`config.mk`:
```
export PLATFORM = asap7
export DESIGN_NAME = aec_lms_sequencer_flat
export DESIGN_NICKNAME = d
export VERILOG_FILES = /design/src/rtl/aec_lms_sequencer_if.sv /design/src/rtl/aec_lms_sequencer.sv /design/src/flat_wrapper.sv
export SDC_FILE = /design/constraint.sdc
export NUM_CORES = 1
export LEC_CHECK = 0
export BUFFER_PORTS_ARGS = -buffer_cell BUFx2_ASAP7_75t_R
export CORE_MARGIN = 1.5
export CORE_UTILIZATION = 45
export CORNER = BC
export DETAILED_ROUTE_END_ITERATION = 6
export GPL_TIMING_DRIVEN = 0
export PLACE_DENSITY = 0.77
export SLEW_MARGIN = 20
export SYNTH_ARGS = -nofsm -noshare
export SYNTH_HDL_FRONTEND = slang
export SYNTH_SLANG_ARGS = --single-unit
```
`constraint.sdc`:
```
# times in ps, capacitances in fF
create_clock -name clk -period 200 [get_ports clk]
set_input_delay 20 -clock clk [delete_from_list [all_inputs] [get_ports clk]]
set_output_delay 20 -clock clk [all_outputs]
set_load 5 [all_outputs]
```
`src/rtl/aec_lms_sequencer_if.sv`:
```
// Control/handshake bundle between the LMS sequencer, the sample input stage,
// the coefficient/history RAMs and the shared MAC datapath.
interface aec_lms_sequencer_if #(
    parameter int AW = 4
);
    logic          in_valid;
    logic          in_ready;
    logic [15:0]   spk_sample;
    logic          adapt_en;
    logic          dtd;
    logic          hist_we;
    logic [AW-1:0] hist_wr_addr;
    logic [15:0]   hist_wr_data;
    logic          rd_en;
    logic [AW-1:0] coef_rd_addr;
    logic [AW-1:0] hist_rd_addr;
    logic          acc_clr;
    logic          acc_en;
    logic          err_ld;
    logic          upd_mode;
    logic          coef_we;
    logic [AW-1:0] coef_wr_addr;
    logic          coef_wr_zero;
    logic          out_valid;
    logic          out_ready;
    logic          busy;
    logic [15:0]   frozen_cnt;

    // Handshakes: a transfer happens in a cycle where valid and ready are both 1
    // at the rising edge; valid, once raised, holds until that transfer.
    modport master (
        input  in_valid, spk_sample, adapt_en, dtd, out_ready,
        output in_ready, hist_we, hist_wr_addr, hist_wr_data, rd_en,
               coef_rd_addr, hist_rd_addr, acc_clr, acc_en, err_ld, upd_mode,
               coef_we, coef_wr_addr, coef_wr_zero, out_valid, busy, frozen_cnt
    );

    modport slave (
        output in_valid, spk_sample, adapt_en, dtd, out_ready,
        input  in_ready, hist_we, hist_wr_addr, hist_wr_data, rd_en,
               coef_rd_addr, hist_rd_addr, acc_clr, acc_en, err_ld, upd_mode,
               coef_we, coef_wr_addr, coef_wr_zero, out_valid, busy, frozen_cnt
    );
endinterface

```
`src/rtl/aec_lms_sequencer.sv`:
```
// Per-sample LMS echo-canceller sequencer: coefficient zero-init, FIR pass,
// error latch and optional coefficient update on one shared MAC.
module aec_lms_sequencer #(
    parameter int TAPS = 16,
    parameter int AW   = 4
) (
    input  logic                 clk,
    input  logic                 reset,
    aec_lms_sequencer_if.master  bus
);
    localparam int KW = AW + 1;

    typedef enum logic [3:0] {
        S_RST,
        S_INIT,
        S_IDLE,
        S_SHIFT,
        S_FILT,
        S_FLUSH,
        S_ERR,
        S_UPD,
        S_WAIT_OUT
    } state_t;

    state_t        state_q, state_d;
    logic [KW-1:0] k_q, k_d;
    logic [AW-1:0] wr_ptr_q, wr_ptr_d;
    logic [15:0]   spk_q, spk_d;
    logic          adapt_q, adapt_d;
    logic          acc_en_q, acc_en_d;
    logic          out_pend_q, out_pend_d;
    logic [15:0]   frozen_q, frozen_d;
    logic          out_hs;

    // S_RST keeps every strobe low while reset is held; INIT starts on the
    // first edge after release.
    always_ff @(posedge clk or posedge reset) begin
        if (reset) begin
            state_q    <= S_RST;
            k_q        <= '0;
            wr_ptr_q   <= '0;
            spk_q      <= '0;
            adapt_q    <= 1'b0;
            acc_en_q   <= 1'b0;
            out_pend_q <= 1'b0;
            frozen_q   <= '0;
        end else begin
            state_q    <= state_d;
            k_q        <= k_d;
            wr_ptr_q   <= wr_ptr_d;
            spk_q      <= spk_d;
            adapt_q    <= adapt_d;
            acc_en_q   <= acc_en_d;
            out_pend_q <= out_pend_d;
            frozen_q   <= frozen_d;
        end
    end

    assign out_hs = out_pend_q & bus.out_ready;

    always_comb begin
        state_d    = state_q;
        k_d        = k_q;
        wr_ptr_d   = wr_ptr_q;
        spk_d      = spk_q;
        adapt_d    = adapt_q;
        acc_en_d   = (state_q == S_FILT);
        out_pend_d = out_pend_q & ~out_hs;
        frozen_d   = frozen_q;
        case (state_q)
            S_RST: begin
                state_d = S_INIT;
                k_d     = '0;
            end
            S_INIT: begin
                if (k_q == KW'(TAPS - 1)) begin
                    state_d = S_IDLE;
                    k_d     = '0;
                end else begin
                    k_d = k_q + 1'b1;
                end
            end
            S_IDLE: begin
                if (bus.in_valid) begin
                    spk_d   = bus.spk_sample;
                    adapt_d = bus.adapt_en & ~bus.dtd;
                    state_d = S_SHIFT;
                end
            end
            S_SHIFT: begin
                state_d = S_FILT;
                k_d     = '0;
            end
            S_FILT: begin
                if (k_q == KW'(TAPS - 1)) begin
                    state_d = S_FLUSH;
                    k_d     = '0;
                end else begin
                    k_d = k_q + 1'b1;
                end
            end
            S_FLUSH: state_d = S_ERR;
            S_ERR: begin
                wr_ptr_d   = wr_ptr_q + 1'b1;
                out_pend_d = 1'b1;
                k_d        = '0;
                if (adapt_q) begin
                    state_d = S_UPD;
                end else begin
                    state_d = S_WAIT_OUT;
                    if (frozen_q != 16'hFFFF) frozen_d = frozen_q + 1'b1;
                end
            end
            // One extra cycle past the last read lets the final write-back land.
            S_UPD: begin
                if (k_q == KW'(TAPS)) begin
                    k_d     = '0;
                    state_d = (out_hs || !out_pend_q) ? S_IDLE : S_WAIT_OUT;
                end else begin
                    k_d = k_q + 1'b1;
                end
            end
            S_WAIT_OUT: begin
                if (out_hs || !out_pend_q) state_d = S_IDLE;
            end
            default: state_d = S_RST;
        endcase
    end

    always_comb begin
        bus.in_ready     = (state_q == S_IDLE);
        bus.busy         = (state_q != S_IDLE);
        bus.hist_we      = (state_q == S_SHIFT);
        bus.hist_wr_addr = wr_ptr_q;
        bus.hist_wr_data = spk_q;
        bus.acc_clr      = (state_q == S_SHIFT);
        bus.acc_en       = acc_en_q;
        bus.err_ld       = (state_q == S_ERR);
        bus.upd_mode     = (state_q == S_UPD);
        bus.out_valid    = out_pend_q;
        bus.frozen_cnt   = frozen_q;
        bus.rd_en        = 1'b0;
        bus.coef_rd_addr = '0;
        bus.hist_rd_addr = '0;
        bus.coef_we      = 1'b0;
        bus.coef_wr_addr = '0;
        bus.coef_wr_zero = 1'b0;
        case (state_q)
            S_INIT: begin
                bus.coef_we      = 1'b1;
                bus.coef_wr_addr = k_q[AW-1:0];
                bus.coef_wr_zero = 1'b1;
            end
            S_FILT: begin
                bus.rd_en        = 1'b1;
                bus.coef_rd_addr = k_q[AW-1:0];
                bus.hist_rd_addr = wr_ptr_q - k_q[AW-1:0];
            end
            // wr_ptr has already advanced, so step back one to revisit FILT's taps.
            S_UPD: begin
                if (!k_q[AW]) begin
                    bus.rd_en        = 1'b1;
                    bus.coef_rd_addr = k_q[AW-1:0];
                    bus.hist_rd_addr = wr_ptr_q - AW'(1) - k_q[AW-1:0];
                end
                if (k_q != '0) begin
                    bus.coef_we      = 1'b1;
                    bus.coef_wr_addr = k_q[AW-1:0] - AW'(1);
                end
            end
            default: ;
        endcase
    end
endmodule

```
`src/flat_wrapper.sv`:
```
// flat-port wrapper written by rule: the top's interface ports become plain ports
module aec_lms_sequencer_flat 
#(
    parameter int TAPS = 16,
    parameter int AW   = 4
)
  (clk, reset, bus_in_valid, bus_spk_sample, bus_adapt_en, bus_dtd, bus_out_ready, bus_in_ready, bus_hist_we, bus_hist_wr_addr, bus_hist_wr_data, bus_rd_en, bus_coef_rd_addr, bus_hist_rd_addr, bus_acc_clr, bus_acc_en, bus_err_ld, bus_upd_mode, bus_coef_we, bus_coef_wr_addr, bus_coef_wr_zero, bus_out_valid, bus_busy, bus_frozen_cnt);
  aec_lms_sequencer_if #(.AW(AW)) bus_i ();
  input  logic clk;
  input  logic reset;
  input wire logic [$bits(bus_i.in_valid)-1:0] bus_in_valid;
  input wire logic [$bits(bus_i.spk_sample)-1:0] bus_spk_sample;
  input wire logic [$bits(bus_i.adapt_en)-1:0] bus_adapt_en;
  input wire logic [$bits(bus_i.dtd)-1:0] bus_dtd;
  input wire logic [$bits(bus_i.out_ready)-1:0] bus_out_ready;
  output wire logic [$bits(bus_i.in_ready)-1:0] bus_in_ready;
  output wire logic [$bits(bus_i.hist_we)-1:0] bus_hist_we;
  output wire logic [$bits(bus_i.hist_wr_addr)-1:0] bus_hist_wr_addr;
  output wire logic [$bits(bus_i.hist_wr_data)-1:0] bus_hist_wr_data;
  output wire logic [$bits(bus_i.rd_en)-1:0] bus_rd_en;
  output wire logic [$bits(bus_i.coef_rd_addr)-1:0] bus_coef_rd_addr;
  output wire logic [$bits(bus_i.hist_rd_addr)-1:0] bus_hist_rd_addr;
  output wire logic [$bits(bus_i.acc_clr)-1:0] bus_acc_clr;
  output wire logic [$bits(bus_i.acc_en)-1:0] bus_acc_en;
  output wire logic [$bits(bus_i.err_ld)-1:0] bus_err_ld;
  output wire logic [$bits(bus_i.upd_mode)-1:0] bus_upd_mode;
  output wire logic [$bits(bus_i.coef_we)-1:0] bus_coef_we;
  output wire logic [$bits(bus_i.coef_wr_addr)-1:0] bus_coef_wr_addr;
  output wire logic [$bits(bus_i.coef_wr_zero)-1:0] bus_coef_wr_zero;
  output wire logic [$bits(bus_i.out_valid)-1:0] bus_out_valid;
  output wire logic [$bits(bus_i.busy)-1:0] bus_busy;
  output wire logic [$bits(bus_i.frozen_cnt)-1:0] bus_frozen_cnt;
  assign bus_i.in_valid = bus_in_valid;
  assign bus_i.spk_sample = bus_spk_sample;
  assign bus_i.adapt_en = bus_adapt_en;
  assign bus_i.dtd = bus_dtd;
  assign bus_i.out_ready = bus_out_ready;
  assign bus_in_ready = bus_i.in_ready;
  assign bus_hist_we = bus_i.hist_we;
  assign bus_hist_wr_addr = bus_i.hist_wr_addr;
  assign bus_hist_wr_data = bus_i.hist_wr_data;
  assign bus_rd_en = bus_i.rd_en;
  assign bus_coef_rd_addr = bus_i.coef_rd_addr;
  assign bus_hist_rd_addr = bus_i.hist_rd_addr;
  assign bus_acc_clr = bus_i.acc_clr;
  assign bus_acc_en = bus_i.acc_en;
  assign bus_err_ld = bus_i.err_ld;
  assign bus_upd_mode = bus_i.upd_mode;
  assign bus_coef_we = bus_i.coef_we;
  assign bus_coef_wr_addr = bus_i.coef_wr_addr;
  assign bus_coef_wr_zero = bus_i.coef_wr_zero;
  assign bus_out_valid = bus_i.out_valid;
  assign bus_busy = bus_i.busy;
  assign bus_frozen_cnt = bus_i.frozen_cnt;
  aec_lms_sequencer #(.TAPS(TAPS), .AW(AW)) u_core (.clk(clk), .reset(reset), .bus(bus_i));
endmodule
```
==> results_dict.tcl, run 1 <==
set metrics [dict create \
    post-route-cell-area_um2 64.1 \
    grt_use_m2_pct 16.3 \
    cts_buffers 5 \
    rrSetupSlack_ps -27 \
    synth_top_cell_area_share_pct 41.7 \
    fmax_ghz 4.12 \
    violations "setup timing" \
    hold_ws_ps 1.07 \
    skew_ps 4.54 \
    ys_seq_area_share_pct 41.7 \
    grt_use_m4_pct 3.01 \
    rows 36 \
    max_slew_margin_pct 51.5 \
    yosys_warnings 1 \
    grt_overflow_total 0 \
    r2r_cells 9 \
    hold_start "bus_adapt_en" \
    layout_commonest_cell "BUFx2" \
    die_area_um2 165 \
    drtIter0Drc 74 \
    dr.pass1.iters 4 \
    drtAntennaViolNets 0 \
    setup_slack_ps -43.0 \
    endpoint_kind "output port" \
    viasPerCell 6.25 \
    power.leakage_nw 38.3 \
    arrival_ps 223 \
    ioPinCount 81 \
    initial_core_util_pct 45.7 \
    grt_util_m3_pct 16.0 \
    wirelength_um 1110 \
    rsz0062_at_grt "true" \
    path_max_fanout 6 \
    cts_tree "built" \
    startpoint_type "flip-flop" \
    cp-endpoint "bus_coef_wr_addr[3]" \
    netlist_instances 323 \
    syn_avg_cell_area_um2 0.135 \
    die_w_um 12.9 \
    crit_required_ps 180 \
    diodes 0 \
    area_growth_pct 46.7 \
    dp.final_hpwl_um 735 \
    status "finished, violations left" \
    drive_above_1_share_pct 51.7 \
    maxSlewViolCount 0 \
    drc 0 \
    portBuffers 79 \
    grt_max_degree 49 \
    cts-root-buf "BUFx2" \
    synth_seq_cells 48 \
    gr-max-usage-layer "M2" \
    pre_cts_ws_ps -17.8 \
    synth_area_um2 43.7 \
    yosys_most_used_dff "DFFASRHQNx1" \
    fin_crit_sh_pct 121 \
    r2r_end "u_core.state_q[2]" \
    fin_nets 553 \
    core_area_um2 95.5 \
    async_flop_share_pct 100 \
    maxCapViolCount 0 \
    clock_latency_ps 42 \
    reg2reg_from "u_core.state_q[1]" \
    grt_pass1_wl_um 1670 \
    finalSetupViolCount 31 \
    clock_path_buffers 2 \
    clk_pin_slew_ps 33 \
    hold_viol_final 0 \
    cellPowerDensity_nw_per_um2 41500 \
    cts_sinks 48 \
    num_vias 3765 \
    track_usage_pct 7.64 \
    worst_slew_pin_slew_ps 155 \
    layout_min_cycle_time_ps 243 \
    p_total_mw 2.66 \
    vdd_ir_drop_max_uv 14500 \
    fill_cells 497 \
    place.gp.congestion 0.559 \
    hold_path.class "in2reg" \
    dpl-instance-area_um2 53.7 \
    final_util_pct 67.1 \
    fp.dieH_um 12.9 \
    final_cell_mix "97 x BUFx2, 51 x BUFx3, 50 x INVx1" \
    ys_types 38 \
    routedWlPerCell_um 1.84 \
    crit_start "u_core.state_q[1]" \
    yosys-top-cells-area "DFFASRHQNx1 42%, INVx1 5.9%, XNOR2x2 5.9%" \
    synth_top_area_cell "DFFASRHQNx1" \
    critPathKind "reg2out" \
    grt_pass1_vias 3453 \
    h-tree-depth 2 \
]
==> synthesized netlist by cell type (4+ instances only) <==
cell type / number
OA21x2: 21
AOI21x1: 7
BUFx2: 15
OA211x2: 4
AO21x1: 29
NAND2x1: 8
NOR2x1: 14
AND2x2: 14
DFFASRHQNx1: 48
AO32x1: 5
OAI21x1: 7
OR2x2: 6
INVx1: 59
AND3x1: 14
XOR2x2: 4
OR4x1: 9
XNOR2x2: 16
OR3x1: 8
==> worst min-delay path by stage <==
stage                                  end  slack [ps]  cells past startpoint
5_1_grt                     u_core.adapt_q        -0.9                      4
3_3_place_gp    u_core.bus.hist_wr_data[4]          36                      2
4_1_cts         u_core.bus.hist_wr_data[4]         0.3                      3
3_5_place_dp   u_core.bus.hist_wr_data[15]          36                      2
2_1_floorplan  u_core.bus.hist_wr_data[10]          25                      1
6_report                    u_core.adapt_q           1                      4
==> critical path, stage by stage, from the launching register on <==
cell and delay [ps]:
DFFASRHQNx1 50, OR2x2 21, OR3x2 26, INVx2 10, BUFx6f 14, BUFx3 18
AOI21x1 10, OAI22x1 11, BUFx3 19
==> cell families (layout without fill, tap and decap cells) <==
group / count (synthesis) / in the layout / synth area share [%]
DFF: 48 / 48 / 41.7
and+or+nand+nor: 89 / 89 / 19.4
AOI/OAI and AO/OA: 81 / 81 / 19.9
adders and majority gates: 2 / 2 / 0.935
buffers and inverters: 80 / 240 / 9.88
other: 1 / 48 / 0.100
xor gates and xnor gates: 22 / 22 / 8.14
==> stage by stage <==
stage,TNS (ps),instances
2_1_floorplan,-2.14,370
5_1_grt,-816,602
3_5_place_dp,-136,521
3_3_place_gp,-98.0,521
6_report,-647,602
4_1_cts,-600,578
==> repair_timing <==
action                                  in CTS  in global routing
hold buffers                                17                 11
endpoints found under the hold margin       17                 11
endpoints found under the setup margin      40                 46
cloned                                       0                  1
pin swaps                                   28                 10
gates resized for setup                     92                 16
setup buffers                               35                 15
==> layer usage <==
| metal | part of all wire (%) | wire, µm |
|---|---|---|
| M2 | 34 | 374 |
| M6 | 0 | 0 |
| M3 | 52 | 574 |
| M5 | 3.2 | 35 |
| M7 | 0 | 0 |
| M4 | 11 | 121 |
==> final cells by class <==
cell class | instances | area, µm² | share of cell area (%)
timing repair buffer | 155 | 13.4 | 20.9
sequential | 48 | 18.2 | 28.4
multi-input combinational | 194 | 22.5 | 35.2
clock buffer | 7 | 0.612 | 0.956
buffer | 17 | 2.25 | 3.50
inverter | 60 | 2.80 | 4.37
tap | 72 | 2.10 | 3.28
tie | 48 | 2.10 | 3.28
clock inverter | 1 | 0.0875 | 0.137
==> power breakdown <==
part           internal, mW  leakage, nW  switching (mW)  total, mW
sequential            0.476         5.31          0.0591      0.535
combinational         0.978         32.5           0.963       1.94
clock                0.0665        0.478           0.120      0.187
total                  1.52         38.3            1.14       2.66
==> flip-flops by register name, summed over array words and instances (netlist names) <==
name and count:
u_core.adapt_q 1, u_core.state_q 4, u_core.bus.frozen_cnt 16, u_core.bus.out_valid 1
u_core.bus.hist_wr_data 16, u_core.bus.acc_en 1, u_core.bus.hist_wr_addr 4, u_core.k_q 5
(Power assumes the default switching activity.)
==> inputs of run 2 (changes only) <==
--- a/config.mk
+++ b/config.mk
@@ -9,9 +9,10 @@
 export CORE_MARGIN = 1.5
 export CORE_UTILIZATION = 45
 export CORNER = BC
+export CTS_CLUSTER_SIZE = 20
 export DETAILED_ROUTE_END_ITERATION = 6
 export GPL_TIMING_DRIVEN = 0
-export PLACE_DENSITY = 0.77
+export PLACE_DENSITY_LB_ADDON = 0.3
 export SLEW_MARGIN = 20
 export SYNTH_ARGS = -nofsm -noshare
 export SYNTH_HDL_FRONTEND = slang
==> constraint.sdc (replaced) <==
# times in ps, capacitances in fF
create_clock -name clk -period 220 [get_ports clk]
set_input_delay 22 -clock clk [delete_from_list [all_inputs] [get_ports clk]]
set_output_delay 22 -clock clk [all_outputs]
set_load 5 [all_outputs]
==> run 2 against run 1 <==
The flow still finishes with violations (setup timing). Worst hold slack better by 0.97 ps. Clock skew grew 1.2 ps. Routed wire length down 9.1%. Clock-buffer cell count unchanged. Clock power shrank 18%. Sequential cell count is the same. Non-clock buffer count down 22. Sequential power fell by 7.9%. Global-route usage is 0.42 points lower. Critical path type unchanged.
==> results_dict.tcl, run 2 (synthesis gave the netlist of run 1 again) <==
set metrics [dict create \
    core_area_um2 95.5 \
    wirelength_um 1000 \
    clock_latency_ps 43 \
    dr.pass1.iters 3 \
    die_area_um2 165 \
    h-tree-depth 2 \
    layoutNonFillerInstCount 580 \
    worst_slew_pin_slew_ps 156 \
    cts-root-buf "BUFx2" \
    max_slew_margin_pct 51.4 \
    routedWlPerCell_um 1.73 \
    skew_ps 5.71 \
    layout_min_cycle_time_ps 247 \
    tns_ps -193 \
    wirelength_m2_um 358 \
    portBuffers 79 \
    violations "setup timing" \
    clockPowerShare_pct 6.8 \
    fill_cells 505 \
    clock_path_buffers 2 \
    fin_crit_sh_pct 112 \
    cpMaxStageDelayCell "DFFASRHQNx1" \
    place.gp.congestion 0.558 \
    fin_nets 531 \
    rows 36 \
    maxCapViolCount 0 \
    final_cell_mix "92 x BUFx2, 50 x INVx1, 48 x DFFASRHQNx1, 48 x TIEHIx1, 46 x BUFx3" \
    drtAntennaViolNets 0 \
    diodes 0 \
    initial_core_util_pct 45.7 \
    slowest_delay_ps 57 \
    switching_share_pct 43.8 \
    viasPerCell 6.18 \
    finalSetupViolCount 14 \
    p_total_mw 2.27 \
    grt_pass1_vias 3343 \
    cts_sinks 48 \
    grt_pass1_wl_um 1590 \
    p_sw_mw 0.995 \
    cts_buffers 5 \
    dp.final_hpwl_um 724 \
    hold_ws_ps 2.04 \
    arrival_ps 225 \
    num_vias 3586 \
    area_growth_pct 39.2 \
    grt_overflow_total 0 \
    cp_cell_sequence "INVx2 -> NAND2x2 -> FAx1 -> AO32x1 -> OR3x1 -> AND2x2 -> BUFx6f" \
    intPower_mw 1.28 \
    rsz0062_at_grt "true" \
    maxSlewViolCount 0 \
    crit_required_ps 198 \
    pre_cts_ws_ps -7.75 \
    fp.dieH_um 12.9 \
    final_util_pct 63.7 \
    track_usage_pct 7.22 \
    fmax_ghz 4.06 \
    drive_above_1_share_pct 48.6 \
    placed_cells 521 \
    drtIter0Drc 107 \
    power.leakage_nw 34.6 \
    grt_max_degree 49 \
    comb_power_share_pct 71.5 \
    die_w_um 12.9 \
    hold_path.class "in2reg" \
    cts_tree "built" \
    status "finished, violations left" \
    endpoint_kind "output port" \
    clk_pin_slew_ps 33 \
    path_max_fanout 4 \
    setup_slack_ps -26.6 \
    vdd_ir_drop_max_uv 12300 \
    wl_m4_um 122 \
    post-route-cell-area_um2 60.8 \
    critPathKind "reg2out" \
    startpoint_type "flip-flop" \
    drc 0 \
    ioPinCount 81 \
    cellPowerDensity_nw_per_um2 37300 \
    seqPwrFrac_pct 21.7 \
    dpl-instance-area_um2 53.6 \
    hold_viol_final 0 \
    wl_m3_um 502 \
    layout_commonest_cell "BUFx2" \
]
-- run 2: area by class of cell --
type	instances	area (µm²)	share of cell area [%]
clock buffers	7	0.510	0.839
well taps	72	2.10	3.45
tie cells	48	2.10	3.45
flip-flops and latches	48	18.2	29.9
repair buffers	134	11.1	18.2
clock inverters	1	0.102	0.168
multi-input cells	194	22.0	36.1
inverters	60	2.80	4.60
plain buffers	16	1.95	3.21
-- run 2: per-layer routing --
layer / up-vias / GRT usage, % / part of all wire [%]
M1: 1376 / - / -
M2: 1942 / 15.5 / 36
M3: 237 / 14.9 / 50
M4: 31 / 3.37 / 12
M5: 0 / 1.29 / 2.0
M6: 0 / 0 / 0
M7: - / 0 / 0
-- run 2: path summary, 6_finish.rpt --
check	start	end	slack [ps]	cells past startpoint
max in group asynchronous	reset	u_core.k_q[3]	177	2
min in group asynchronous	reset	u_core.bus.hist_wr_data[4]	9	2
worst min-delay path	bus_spk_sample[12]	u_core.bus.hist_wr_data[12]	2	3
worst min register to register	u_core.adapt_q	u_core.adapt_q	44	1
worst max-delay path	u_core.k_q[0]	bus_hist_rd_addr[2]	-27	7
worst max register to register	u_core.state_q[3]	u_core.state_q[2]	0.8	10
-- run 2: power groups by stage --
stage | Combinational, mW | Clock, mW | Sequential, mW
final | 1.62 | 0.154 | 0.493
after global routing | 1.68 | 0.164 | 0.497
after CTS | 1.55 | 0.156 | 0.492
after detailed placement | 1.32 | 0 | 0.504
after global placement | 1.31 | 0 | 0.501
after floorplan | 1.09 | 0 | 0.496
-- run 2: timing repair --
action,in CTS,in global routing
endpoints found under the hold margin,17,0
setup buffers,27,11
pin swaps,14,6
hold buffers,17,0
resized for setup,59,15
endpoints found under the setup margin,18,20
-- run 2: critical path, delay by kind of cell (launching register included) --
family | cells | cell delay (ps)
DFF | 1 | 57
buffers and inverters | 2 | 30
AOI/OAI and AO/OA | 1 | 26
and+or+nand+nor | 3 | 49
adders and majority gates | 1 | 17
==> inputs of run 3 (changes only) <==
--- a/config.mk
+++ b/config.mk
@@ -13,6 +13,7 @@
 export DETAILED_ROUTE_END_ITERATION = 6
 export GPL_TIMING_DRIVEN = 0
 export PLACE_DENSITY_LB_ADDON = 0.3
+export SETUP_SLACK_MARGIN = 40.0
 export SLEW_MARGIN = 20
 export SYNTH_ARGS = -nofsm -noshare
 export SYNTH_HDL_FRONTEND = slang
==> run 3 against run 2 <==
The flow still finishes with violations (setup timing). Global-route usage grew 0.41 points. Sequential share of layout area shrank 2.7 points. Combinational power grew 12%. Sequential power is essentially flat. Critical path depth grew 1. Clock-buffer cell count grew 1. Total power grew 8.4%.
==> results_dict.tcl, run 3 (synthesis gave the netlist of run 1 again) <==
set metrics [dict create \
    fmax_ghz 4.10 \
    power.leakage_nw 43.6 \
    fin_crit_sh_pct 111 \
    grt_pass1_wl_um 1680 \
    track_usage_pct 7.62 \
    path_max_fanout 5 \
    setup_slack_ps -23.8 \
    portBuffers 79 \
    cts_buffers 5 \
    area_growth_pct 53.0 \
    hold_ws_ps 3.58 \
    clock_latency_ps 42 \
    drive_above_1_share_pct 54.1 \
    place.gp.congestion 0.527 \
    startpoint_type "flip-flop" \
    layoutNonFillerInstCount 617 \
    crit_start "u_core.state_q[3]" \
    multiInputGateArea_um2 22.5 \
    skew_ps 4.80 \
    clk_pin_slew_ps 33 \
    drc 0 \
    placed_cells 521 \
    clock_path_buffers 2 \
    fp.dieH_um 12.9 \
    drtAntennaViolNets 0 \
    rrSetupSlack_ps -3 \
    reg2reg_from "u_core.state_q[3]" \
    finalSetupViolCount 20 \
    regArea_um2 18.2 \
    initial_core_util_pct 45.7 \
    violations "setup timing" \
    wl_m4_um 89 \
    drtIter0Drc 124 \
    p_total_mw 2.46 \
    wirelength_m2_um 374 \
    num_vias 3746 \
    arrival_ps 222 \
    maxCapViolCount 0 \
    hold_viol_final 0 \
    status "finished, violations left" \
    wl_m3_um 572 \
    cellPowerDensity_nw_per_um2 36800 \
    core_area_um2 95.5 \
    die_area_um2 165 \
    maxSlewViolCount 0 \
    dr.pass1.iters 3 \
    grt_pass1_vias 3610 \
    wirelength_um 1070 \
    rsz0062_at_grt "true" \
    routedWlPerCell_um 1.74 \
    cp-endpoint "bus_hist_rd_addr[2]" \
    tns_ps -237 \
    layout_min_cycle_time_ps 244 \
    cts-root-buf "BUFx2" \
    hold_path.class "in2reg" \
    cts_sinks 48 \
    endpoint_kind "output port" \
    r2r_end "u_core.bus.frozen_cnt[14]" \
    max_slew_margin_pct 52.6 \
    viasPerCell 6.07 \
    h-tree-depth 2 \
    dp.final_hpwl_um 707 \
    ioPinCount 81 \
    final_util_pct 70.0 \
    cts_tree "built" \
    r2r_cells 9 \
    critPathKind "reg2out" \
    final_cell_mix "85 x BUFx2, 55 x BUFx3, 50 x BUFx6f" \
    layout_commonest_cell "BUFx2" \
    fin_nets 568 \
    rows 36 \
    grt_overflow_total 0 \
    fill_cells 491 \
    vdd_ir_drop_max_uv 14600 \
    diodes 0 \
    grt_max_degree 49 \
    crit_required_ps 198 \
    worst_slew_pin_slew_ps 152 \
    die_w_um 12.9 \
]
run 3: changes by cell type in the layout (fill, tap and decap cells not counted), sizes merged:
cell	previous run	this run
BUF	157	195
INV	61	60
run 3: stage by stage:
| stage | area, µm² | worst slack (ps) |
|---|---|---|
| finish | 66.8 | -23.8 |
| global route | 66.8 | -30.4 |
| CTS | 63.4 | -24.2 |
| detailed placement | 54.5 | 3.05 |
| global placement | 54.5 | 3.91 |
| floorplan | 46.6 | 22.3 |
run 3: per-layer routing:
| layer | track usage [%] | part of all wire [%] |
|---|---|---|
| M4 | 2.53 | 8.3 |
| M3 | 16.5 | 53 |
| M5 | 1.98 | 3.4 |
| M7 | 0 | 0 |
| M6 | 0 | 0 |
| M2 | 16.0 | 35 |
run 3: layout make-up:
type	count	area share, %
repair buffers	167	23.6
multi-input cells	194	33.7
tie cells	48	3.14
inverters	60	4.25
clock buffers	8	1.03
well taps	72	3.14
plain buffers	20	3.95
flip-flops and latches	48	27.2
run 3: worst min path at each step:
stage | start | end | slack (ps) | cells past startpoint
6_report | bus_out_ready | u_core.bus.out_valid | 4 | 3
3_5_place_dp | bus_spk_sample[6] | u_core.bus.hist_wr_data[6] | 38 | 2
5_1_grt | bus_spk_sample[13] | u_core.bus.hist_wr_data[13] | 0.9 | 3
3_3_place_gp | bus_spk_sample[5] | u_core.bus.hist_wr_data[5] | 38 | 2
2_1_floorplan | bus_spk_sample[0] | u_core.bus.hist_wr_data[0] | 27 | 1
4_1_cts | bus_out_ready | u_core.bus.out_valid | 3 | 3
run 3: report_power, final:
part	switching (mW)	total, mW	internal, mW	leakage, nW
Sequential	0.0567	0.490	0.433	5.31
Clock	0.103	0.166	0.0630	0.457
Combinational	0.871	1.81	0.935	37.9
Total	1.03	2.46	1.43	43.6
run 3: timing repair:
| item | 4_1_cts | 5_1_grt |
|---|---|---|
| resized for setup | 94 | 41 |
| endpoints found under the hold margin | 17 | 0 |
| gates cloned | 1 | 1 |
| setup endpoints to repair | 55 | 62 |
| setup buffers | 48 | 21 |
| hold buffers | 17 | 0 |
| pin swaps | 32 | 29 |
run 3: critical path: stages, from the launching register on:
cell         delay, ps
DFFASRHQNx1         47
BUFx6f              18
AND2x4              14
AND3x1              14
BUFx6f              14
AO32x1              23
OR3x1               22
AND2x4              14
BUFx6f              13
